--- config.mk ---
export PLATFORM = asap7
export DESIGN_NAME = fifo_circular_umbral_flat
export DESIGN_NICKNAME = d
export VERILOG_FILES = /design/src/rtl/fifo_circular_umbral_if.sv /design/src/rtl/fifo_circular_umbral.sv /design/src/flat_wrapper.sv
export SDC_FILE = /design/constraint.sdc
export NUM_CORES = 1
export LEC_CHECK = 0
export ABC_CLOCK_PERIOD_IN_PS = 350
export BUFFER_PORTS_ARGS = -buffer_cell BUFx2_ASAP7_75t_R
export CAP_MARGIN = 20
export CORE_ASPECT_RATIO = 1.2
export CORE_UTILIZATION = 44
export CORNER = BC
export CTS_BUF_LIST = BUFx2_ASAP7_75t_R BUFx4_ASAP7_75t_R BUFx8_ASAP7_75t_R
export DETAILED_ROUTE_END_ITERATION = 8
export GPL_ROUTABILITY_DRIVEN = 1
export PLACE_DENSITY = 0.69
export SYNTH_ARGS = -nofsm -noshare
export SYNTH_HDL_FRONTEND = slang
export SYNTH_SLANG_ARGS = --single-unit
--- constraint.sdc ---
# times in ps, capacitances in fF
create_clock -name CLOCK -period 350 [get_ports CLOCK]
set_input_delay 70 -clock CLOCK [delete_from_list [all_inputs] [get_ports CLOCK]]
set_output_delay 70 -clock CLOCK [all_outputs]
set_load 1 [all_outputs]
--- src/rtl/fifo_circular_umbral_if.sv ---
// Handshake bundle for fifo_circular_umbral: write/read requests, data,
// thresholds, occupancy and status flags. master drives, slave is the FIFO.
interface fifo_circular_umbral_if #(
    parameter int LENGTH = 32,
    parameter int SIZE   = 8
);
    localparam int CW = $clog2(LENGTH + 1);

    logic            CLEAR_N;
    logic [SIZE-1:0] DATA_IN;
    logic            WRITE;
    logic            READ;
    logic [CW-1:0]   AF_LEVEL;
    logic [CW-1:0]   AE_LEVEL;
    logic [SIZE-1:0] DATA_OUT;
    logic [CW-1:0]   USE_DW;
    logic            F_FULL_N;
    logic            F_EMPTY_N;
    logic            F_ALMOST_FULL_N;
    logic            F_ALMOST_EMPTY_N;
    logic            OVERFLOW;
    logic            UNDERFLOW;

    modport master (
        output CLEAR_N, DATA_IN, WRITE, READ, AF_LEVEL, AE_LEVEL,
        input  DATA_OUT, USE_DW, F_FULL_N, F_EMPTY_N,
        input  F_ALMOST_FULL_N, F_ALMOST_EMPTY_N, OVERFLOW, UNDERFLOW
    );

    modport slave (
        input  CLEAR_N, DATA_IN, WRITE, READ, AF_LEVEL, AE_LEVEL,
        output DATA_OUT, USE_DW, F_FULL_N, F_EMPTY_N,
        output F_ALMOST_FULL_N, F_ALMOST_EMPTY_N, OVERFLOW, UNDERFLOW
    );
endinterface

--- src/rtl/fifo_circular_umbral.sv ---
// Circular-buffer FIFO, any depth >= 2, with occupancy count, runtime
// almost-full/almost-empty thresholds and sticky overflow/underflow.
// Ports: CLOCK, RESET (async, active-high), bus (slave modport: CLEAR_N,
// DATA_IN, WRITE, READ, AF_LEVEL, AE_LEVEL in; DATA_OUT, USE_DW, flags out).
// Macro FIFO_FWFT_EN selects first-word fall-through output.
module fifo_circular_umbral #(
    parameter int LENGTH = 32,
    parameter int SIZE   = 8
) (
    input  logic                  CLOCK,
    input  logic                  RESET,
    fifo_circular_umbral_if.slave bus
);
    localparam int CW = $clog2(LENGTH + 1);
    localparam int PW = $clog2(LENGTH);

    localparam logic [PW-1:0] PTR_LAST = PW'(LENGTH - 1);
    localparam logic [CW-1:0] CNT_FULL = CW'(LENGTH);

    typedef enum logic [1:0] {
        VACIO,
        OTROS,
        LLENO
    } state_t;

    logic [SIZE-1:0] mem [LENGTH];
    logic [PW-1:0]   wr_ptr;
    logic [PW-1:0]   rd_ptr;
    logic [CW-1:0]   count;
    logic            ovf_q;
    logic            unf_q;

    state_t          state;
    logic            do_wr;
    logic            do_rd;
    logic            ovf_set;
    logic            unf_set;
    logic [CW-1:0]   count_nx;
    logic [PW-1:0]   wr_ptr_nx;
    logic [PW-1:0]   rd_ptr_nx;

`ifndef FIFO_FWFT_EN
    logic            bypass;
    logic [SIZE-1:0] dout_q;
`endif

    // Occupancy is the state: empty, in between, full.
    always_comb begin
        state   = OTROS;
        do_wr   = 1'b0;
        do_rd   = 1'b0;
        ovf_set = 1'b0;
        unf_set = 1'b0;
`ifndef FIFO_FWFT_EN
        bypass  = 1'b0;
`endif
        if (count == '0)
            state = VACIO;
        else if (count == CNT_FULL)
            state = LLENO;

        unique case (state)
            VACIO: begin
`ifdef FIFO_FWFT_EN
                // No bypass: the word lands in memory, the read is an error.
                do_wr   = bus.WRITE;
                unf_set = bus.READ;
`else
                bypass  = bus.READ && bus.WRITE;
                do_wr   = bus.WRITE && !bus.READ;
                unf_set = bus.READ && !bus.WRITE;
`endif
            end
            LLENO: begin
                // A simultaneous read frees the slot the write reuses.
                do_rd   = bus.READ;
                do_wr   = bus.WRITE && bus.READ;
                ovf_set = bus.WRITE && !bus.READ;
            end
            default: begin
                do_wr = bus.WRITE;
                do_rd = bus.READ;
            end
        endcase

        unique case ({do_wr, do_rd})
            2'b10:   count_nx = count + 1'b1;
            2'b01:   count_nx = count - 1'b1;
            default: count_nx = count;
        endcase

        wr_ptr_nx = wr_ptr;
        if (do_wr)
            wr_ptr_nx = (wr_ptr == PTR_LAST) ? '0 : wr_ptr + 1'b1;

        rd_ptr_nx = rd_ptr;
        if (do_rd)
            rd_ptr_nx = (rd_ptr == PTR_LAST) ? '0 : rd_ptr + 1'b1;
    end

    always_ff @(posedge CLOCK or posedge RESET) begin
        if (RESET) begin
            wr_ptr <= '0;
            rd_ptr <= '0;
            count  <= '0;
            ovf_q  <= 1'b0;
            unf_q  <= 1'b0;
`ifndef FIFO_FWFT_EN
            dout_q <= '0;
`endif
        end else if (!bus.CLEAR_N) begin
            wr_ptr <= '0;
            rd_ptr <= '0;
            count  <= '0;
            ovf_q  <= 1'b0;
            unf_q  <= 1'b0;
`ifndef FIFO_FWFT_EN
            dout_q <= '0;
`endif
        end else begin
            wr_ptr <= wr_ptr_nx;
            rd_ptr <= rd_ptr_nx;
            count  <= count_nx;
            if (ovf_set)
                ovf_q <= 1'b1;
            if (unf_set)
                unf_q <= 1'b1;
`ifndef FIFO_FWFT_EN
            if (do_rd)
                dout_q <= mem[rd_ptr];
            else if (bypass)
                dout_q <= bus.DATA_IN;
`endif
        end
    end

    // Storage is never cleared; only pointers are.
    always_ff @(posedge CLOCK) begin
        if (!RESET && bus.CLEAR_N && do_wr)
            mem[wr_ptr] <= bus.DATA_IN;
    end

`ifdef FIFO_FWFT_EN
    assign bus.DATA_OUT = (count == '0) ? '0 : mem[rd_ptr];
`else
    assign bus.DATA_OUT = dout_q;
`endif

    assign bus.USE_DW           = count;
    assign bus.F_FULL_N         = (count != CNT_FULL);
    assign bus.F_EMPTY_N        = (count != '0);
    assign bus.F_ALMOST_FULL_N  = !(count >= bus.AF_LEVEL);
    assign bus.F_ALMOST_EMPTY_N = !(count <= bus.AE_LEVEL);
    assign bus.OVERFLOW         = ovf_q;
    assign bus.UNDERFLOW        = unf_q;
endmodule

--- src/flat_wrapper.sv ---
// flat-port wrapper written by rule: the top's interface ports become plain ports
module fifo_circular_umbral_flat 
#(
    parameter int LENGTH = 32,
    parameter int SIZE   = 8
)
  (CLOCK, RESET, bus_CLEAR_N, bus_DATA_IN, bus_WRITE, bus_READ, bus_AF_LEVEL, bus_AE_LEVEL, bus_DATA_OUT, bus_USE_DW, bus_F_FULL_N, bus_F_EMPTY_N, bus_F_ALMOST_FULL_N, bus_F_ALMOST_EMPTY_N, bus_OVERFLOW, bus_UNDERFLOW);
  fifo_circular_umbral_if #(.LENGTH(LENGTH), .SIZE(SIZE)) bus_i ();
  input  logic CLOCK;
  input  logic RESET;
  input wire logic [$bits(bus_i.CLEAR_N)-1:0] bus_CLEAR_N;
  input wire logic [$bits(bus_i.DATA_IN)-1:0] bus_DATA_IN;
  input wire logic [$bits(bus_i.WRITE)-1:0] bus_WRITE;
  input wire logic [$bits(bus_i.READ)-1:0] bus_READ;
  input wire logic [$bits(bus_i.AF_LEVEL)-1:0] bus_AF_LEVEL;
  input wire logic [$bits(bus_i.AE_LEVEL)-1:0] bus_AE_LEVEL;
  output wire logic [$bits(bus_i.DATA_OUT)-1:0] bus_DATA_OUT;
  output wire logic [$bits(bus_i.USE_DW)-1:0] bus_USE_DW;
  output wire logic [$bits(bus_i.F_FULL_N)-1:0] bus_F_FULL_N;
  output wire logic [$bits(bus_i.F_EMPTY_N)-1:0] bus_F_EMPTY_N;
  output wire logic [$bits(bus_i.F_ALMOST_FULL_N)-1:0] bus_F_ALMOST_FULL_N;
  output wire logic [$bits(bus_i.F_ALMOST_EMPTY_N)-1:0] bus_F_ALMOST_EMPTY_N;
  output wire logic [$bits(bus_i.OVERFLOW)-1:0] bus_OVERFLOW;
  output wire logic [$bits(bus_i.UNDERFLOW)-1:0] bus_UNDERFLOW;
  assign bus_i.CLEAR_N = bus_CLEAR_N;
  assign bus_i.DATA_IN = bus_DATA_IN;
  assign bus_i.WRITE = bus_WRITE;
  assign bus_i.READ = bus_READ;
  assign bus_i.AF_LEVEL = bus_AF_LEVEL;
  assign bus_i.AE_LEVEL = bus_AE_LEVEL;
  assign bus_DATA_OUT = bus_i.DATA_OUT;
  assign bus_USE_DW = bus_i.USE_DW;
  assign bus_F_FULL_N = bus_i.F_FULL_N;
  assign bus_F_EMPTY_N = bus_i.F_EMPTY_N;
  assign bus_F_ALMOST_FULL_N = bus_i.F_ALMOST_FULL_N;
  assign bus_F_ALMOST_EMPTY_N = bus_i.F_ALMOST_EMPTY_N;
  assign bus_OVERFLOW = bus_i.OVERFLOW;
  assign bus_UNDERFLOW = bus_i.UNDERFLOW;
  fifo_circular_umbral #(.LENGTH(LENGTH), .SIZE(SIZE)) u_core (.CLOCK(CLOCK), .RESET(RESET), .bus(bus_i));
endmodule
==> results.md <==
* Skew-Pair Late Insertion Delay at 61 ps
* Pwr dens at 16700 mW/mm²
* TritonRoute pass-1 iters at 4
* VDD IR max at 6.18 mV
* Leakage at 139 nW
* DR vias/cell at 7.56
* Clock Pin Slew Worst Setup and Hold Paths at 12 ps
* Crit Path Class: register to output pin
* Clk sinks at 282
* Top routing layer in use: M5
* Starting DRT DRC Count at 334
* Setup TNS at 0 ps
* Post-CTS setup repair buffer count at 0
* Area contributors post-synth: DFFHQNx1 37%, NAND2x1 12%, OA21x2 8.7%
* Share of layout cells above drive strength 1 at 30.5%
* Post-synthesis sequential area ratio at 42.2%
* Crit path launch: u_core.bus.USE_DW[1]$_DFFE_PP0P_
* CP arrival at 270 ps
* # hold bufs at CTS at 0
* Layout overhead on the synthesized area at 4.32%
* Synth area leader: DFFHQNx1
* Predominant post-synthesis flop cell: DFFHQNx1
* Post-detailed-route wirelength per cell at 2.35 µm
* Vias at 13.3k
* Core Rows at 86
* M4 WL post-DR at 345 µm
* Psw at 1.01 mW
* Slew HR at 51.0%
* Post-CTS sizing at 0
* M2 wire length at 1.56 mm
* Nets at 1586
* CTS tree: done
* Worst setup SP type: register
* Reg-to-Reg Start: u_core.bus.USE_DW[3]$_DFFE_PP0P_
* Hpwl dp at 2.61 mm
* Clock power frac at 30.4%
* Worst-path maximum fanout at 9
* RSZ-0062 raised after global routing: false
* Tot Pwr at 3.49 mW
* CP endpoint kind: output pin
* Tot GR Track Use at 9.05%
* Root Buffer: BUFx8
* Logic pwr share at 29.3%
* Yosys reg bits at 282
* Final min period at 340 ps
* Syn Area/Cell at 0.128 µm²
* CORE AREA at 451 µm²
* Largest net degree at the start of global routing at 155
* Final Hold Viols at 0
* Outcome: complete, no violations
* Sequential Power Share at 40.3%
* Die area at 545 µm²
* Hold Slack at 35.0 ps
* Area fraction of the dominant cell type after synthesis at 37.3%
* Final antenna-violating net count at 0
* Die Wd at 21.5 µm
* Routed WL at 4.12 mm
* # diodes at 0
* Unique masters post-synth at 35
* Total CTS buffers at 34
* Worst clock skew at 4.15 ps
* Post-Syn Area at 200 µm²
* Max clock buf depth at 3
* Worst min-delay path class: input port to asynchronous set/reset pin
* DIE HEIGHT at 25.4 µm
* Synth warn at 1
* Residual DRC at 0
* Number of global-route vias before repair at 11.6k
* Initial Utilization at 44.4%
* Count leader, synth: NAND2x1
* Top post-synthesis cells by count: 269 x NAND2x1, 256 x DFFHQNx1, 171 x OA21x2, 154 x AO21x1, 126 x INVx1
* FMAX at 2.94 GHz
* Worst-case reg-to-reg path depth at 7
* Maximum capacitance violations at 0
* Setup violations, final at 0
* Syn Inst Count at 1567
* Routability cong. at 0.572
* CP Data Required Time at 280 ps
* H-tree depth at 2
* M3 routed WL at 2.15 mm
* First-pass GRT wire length at 6.31 mm
* Final global-route overflow total at 0
* Slew at the pin closest to its max-slew limit at 157 ps
* Max-slew violations at 0
* # IOs at 45
* Switching Fraction at 28.9%
* IO buf count at 44
* Tcrit/Tclk final at 97.0%
* Fraction of registers with async set/reset at 9.22%
* Int Pwr at 2.48 mW
[metal layers]
metal / vias up / GRT usage, %
M7: - / 0
M6: 0 / 0
M5: 0 / 1.49
M4: 57 / 1.81
M3: 645 / 19.7
M2: 7392 / 20.6
M1: 5170 / -
[cell type report]
type,instances,area (µm²)
tap,172,5.02
timing repair buffer,59,4.99
clock inverter,3,0.219
fill,2207,243
tie,26,1.14
clock buffer,55,8.63
sequential,282,84.5
multi-input combinational,1031,98.9
inverter,126,5.53
[power by group through the flow]
stage / registers [mW] / logic, mW / clock network, mW
5_1_grt: 1.41 / 1.06 / 1.11
3_5_place_dp: 1.44 / 1.02 / 0
4_1_cts: 1.41 / 1.02 / 1.07
3_3_place_gp: 1.44 / 1.02 / 0
6_report: 1.41 / 1.02 / 1.06
2_1_floorplan: 1.43 / 0.904 / 0
[cells by family (layout without fill, tap and decap cells)]
kind of cell	Yosys count	count (layout)	share of synthesized area, %
fa+ha+maj	10	10	0.692
compound gates	463	463	23.7
buf+inv	253	243	8.40
simple gates	551	551	24.4
flops	282	282	42.2
other cells	1	26	0.0218
xor+xnor	7	7	0.561
[registers in the layout (all words and copies together), names as in the netlist]
name,count
u_core.wr_ptr,5
u_core.bus.DATA_OUT,8
u_core.mem,256
u_core.bus.USE_DW,6
u_core.bus.UNDERFLOW,1
u_core.rd_ptr,5
u_core.bus.OVERFLOW,1
[worst paths after layout]
kind / endpoint / slack [ps]
setup reg to reg: u_core.mem[23][4]$_DFFE_PP_ / 43
max in group asynchronous: u_core.rd_ptr[3]$_DFFE_PP0P_ / 298
hold / removal: u_core.bus.DATA_OUT[0]$_DFFE_PP0P_ / 35
setup / recovery: bus_F_ALMOST_FULL_N / 10
min in group CLOCK: u_core.bus.UNDERFLOW$_DFFE_PP0P_ / 36
hold reg to reg: u_core.mem[4][1]$_DFFE_PP_ / 45
[worst max-delay path, stage by stage (launching register included)]
cell,delay [ps]
DFFASRHQNx1,46
BUFx3,25
OA211x2,24
AO21x1,18
MAJx2,20
MAJx2,20
MAJx2,20
MAJx2,19
BUFx2,14
[layout by cell type (no fill, tap or decap), drive strengths merged, types with 5 or more instances in the layout]
cell       synthesis  layout
OR2               12      12
OR4               12      12
OA211             97      97
AND4               6       6
AO21             154     154
AO22               8       8
INV              126     129
OA21             171     171
DFFASRHQN         26      26
AND2              61      61
MAJ                9       9
AND3              21      21
OAI21             14      14
XNOR2              7       7
TIEHI              1      26
AO32               9       9
DFFHQN           256     256
AO33               5       5
OR3               55      55
NAND2            269     269
BUF              127     114
NOR2             109     109
[stage by stage]
stage          cell area, µm²  setup slack (ps)  cells  util [%]
2_1_floorplan             201              50.7   1592         -
3_3_place_gp              200              38.0   1696      44.3
3_5_place_dp              200              34.6   1696      44.3
4_1_cts                   209              7.93   1754      46.3
5_1_grt                   209              1.77   1754      46.3
6_report                  209              10.4   1754      46.3
Note: power is estimated with default switching activity, not from simulation.
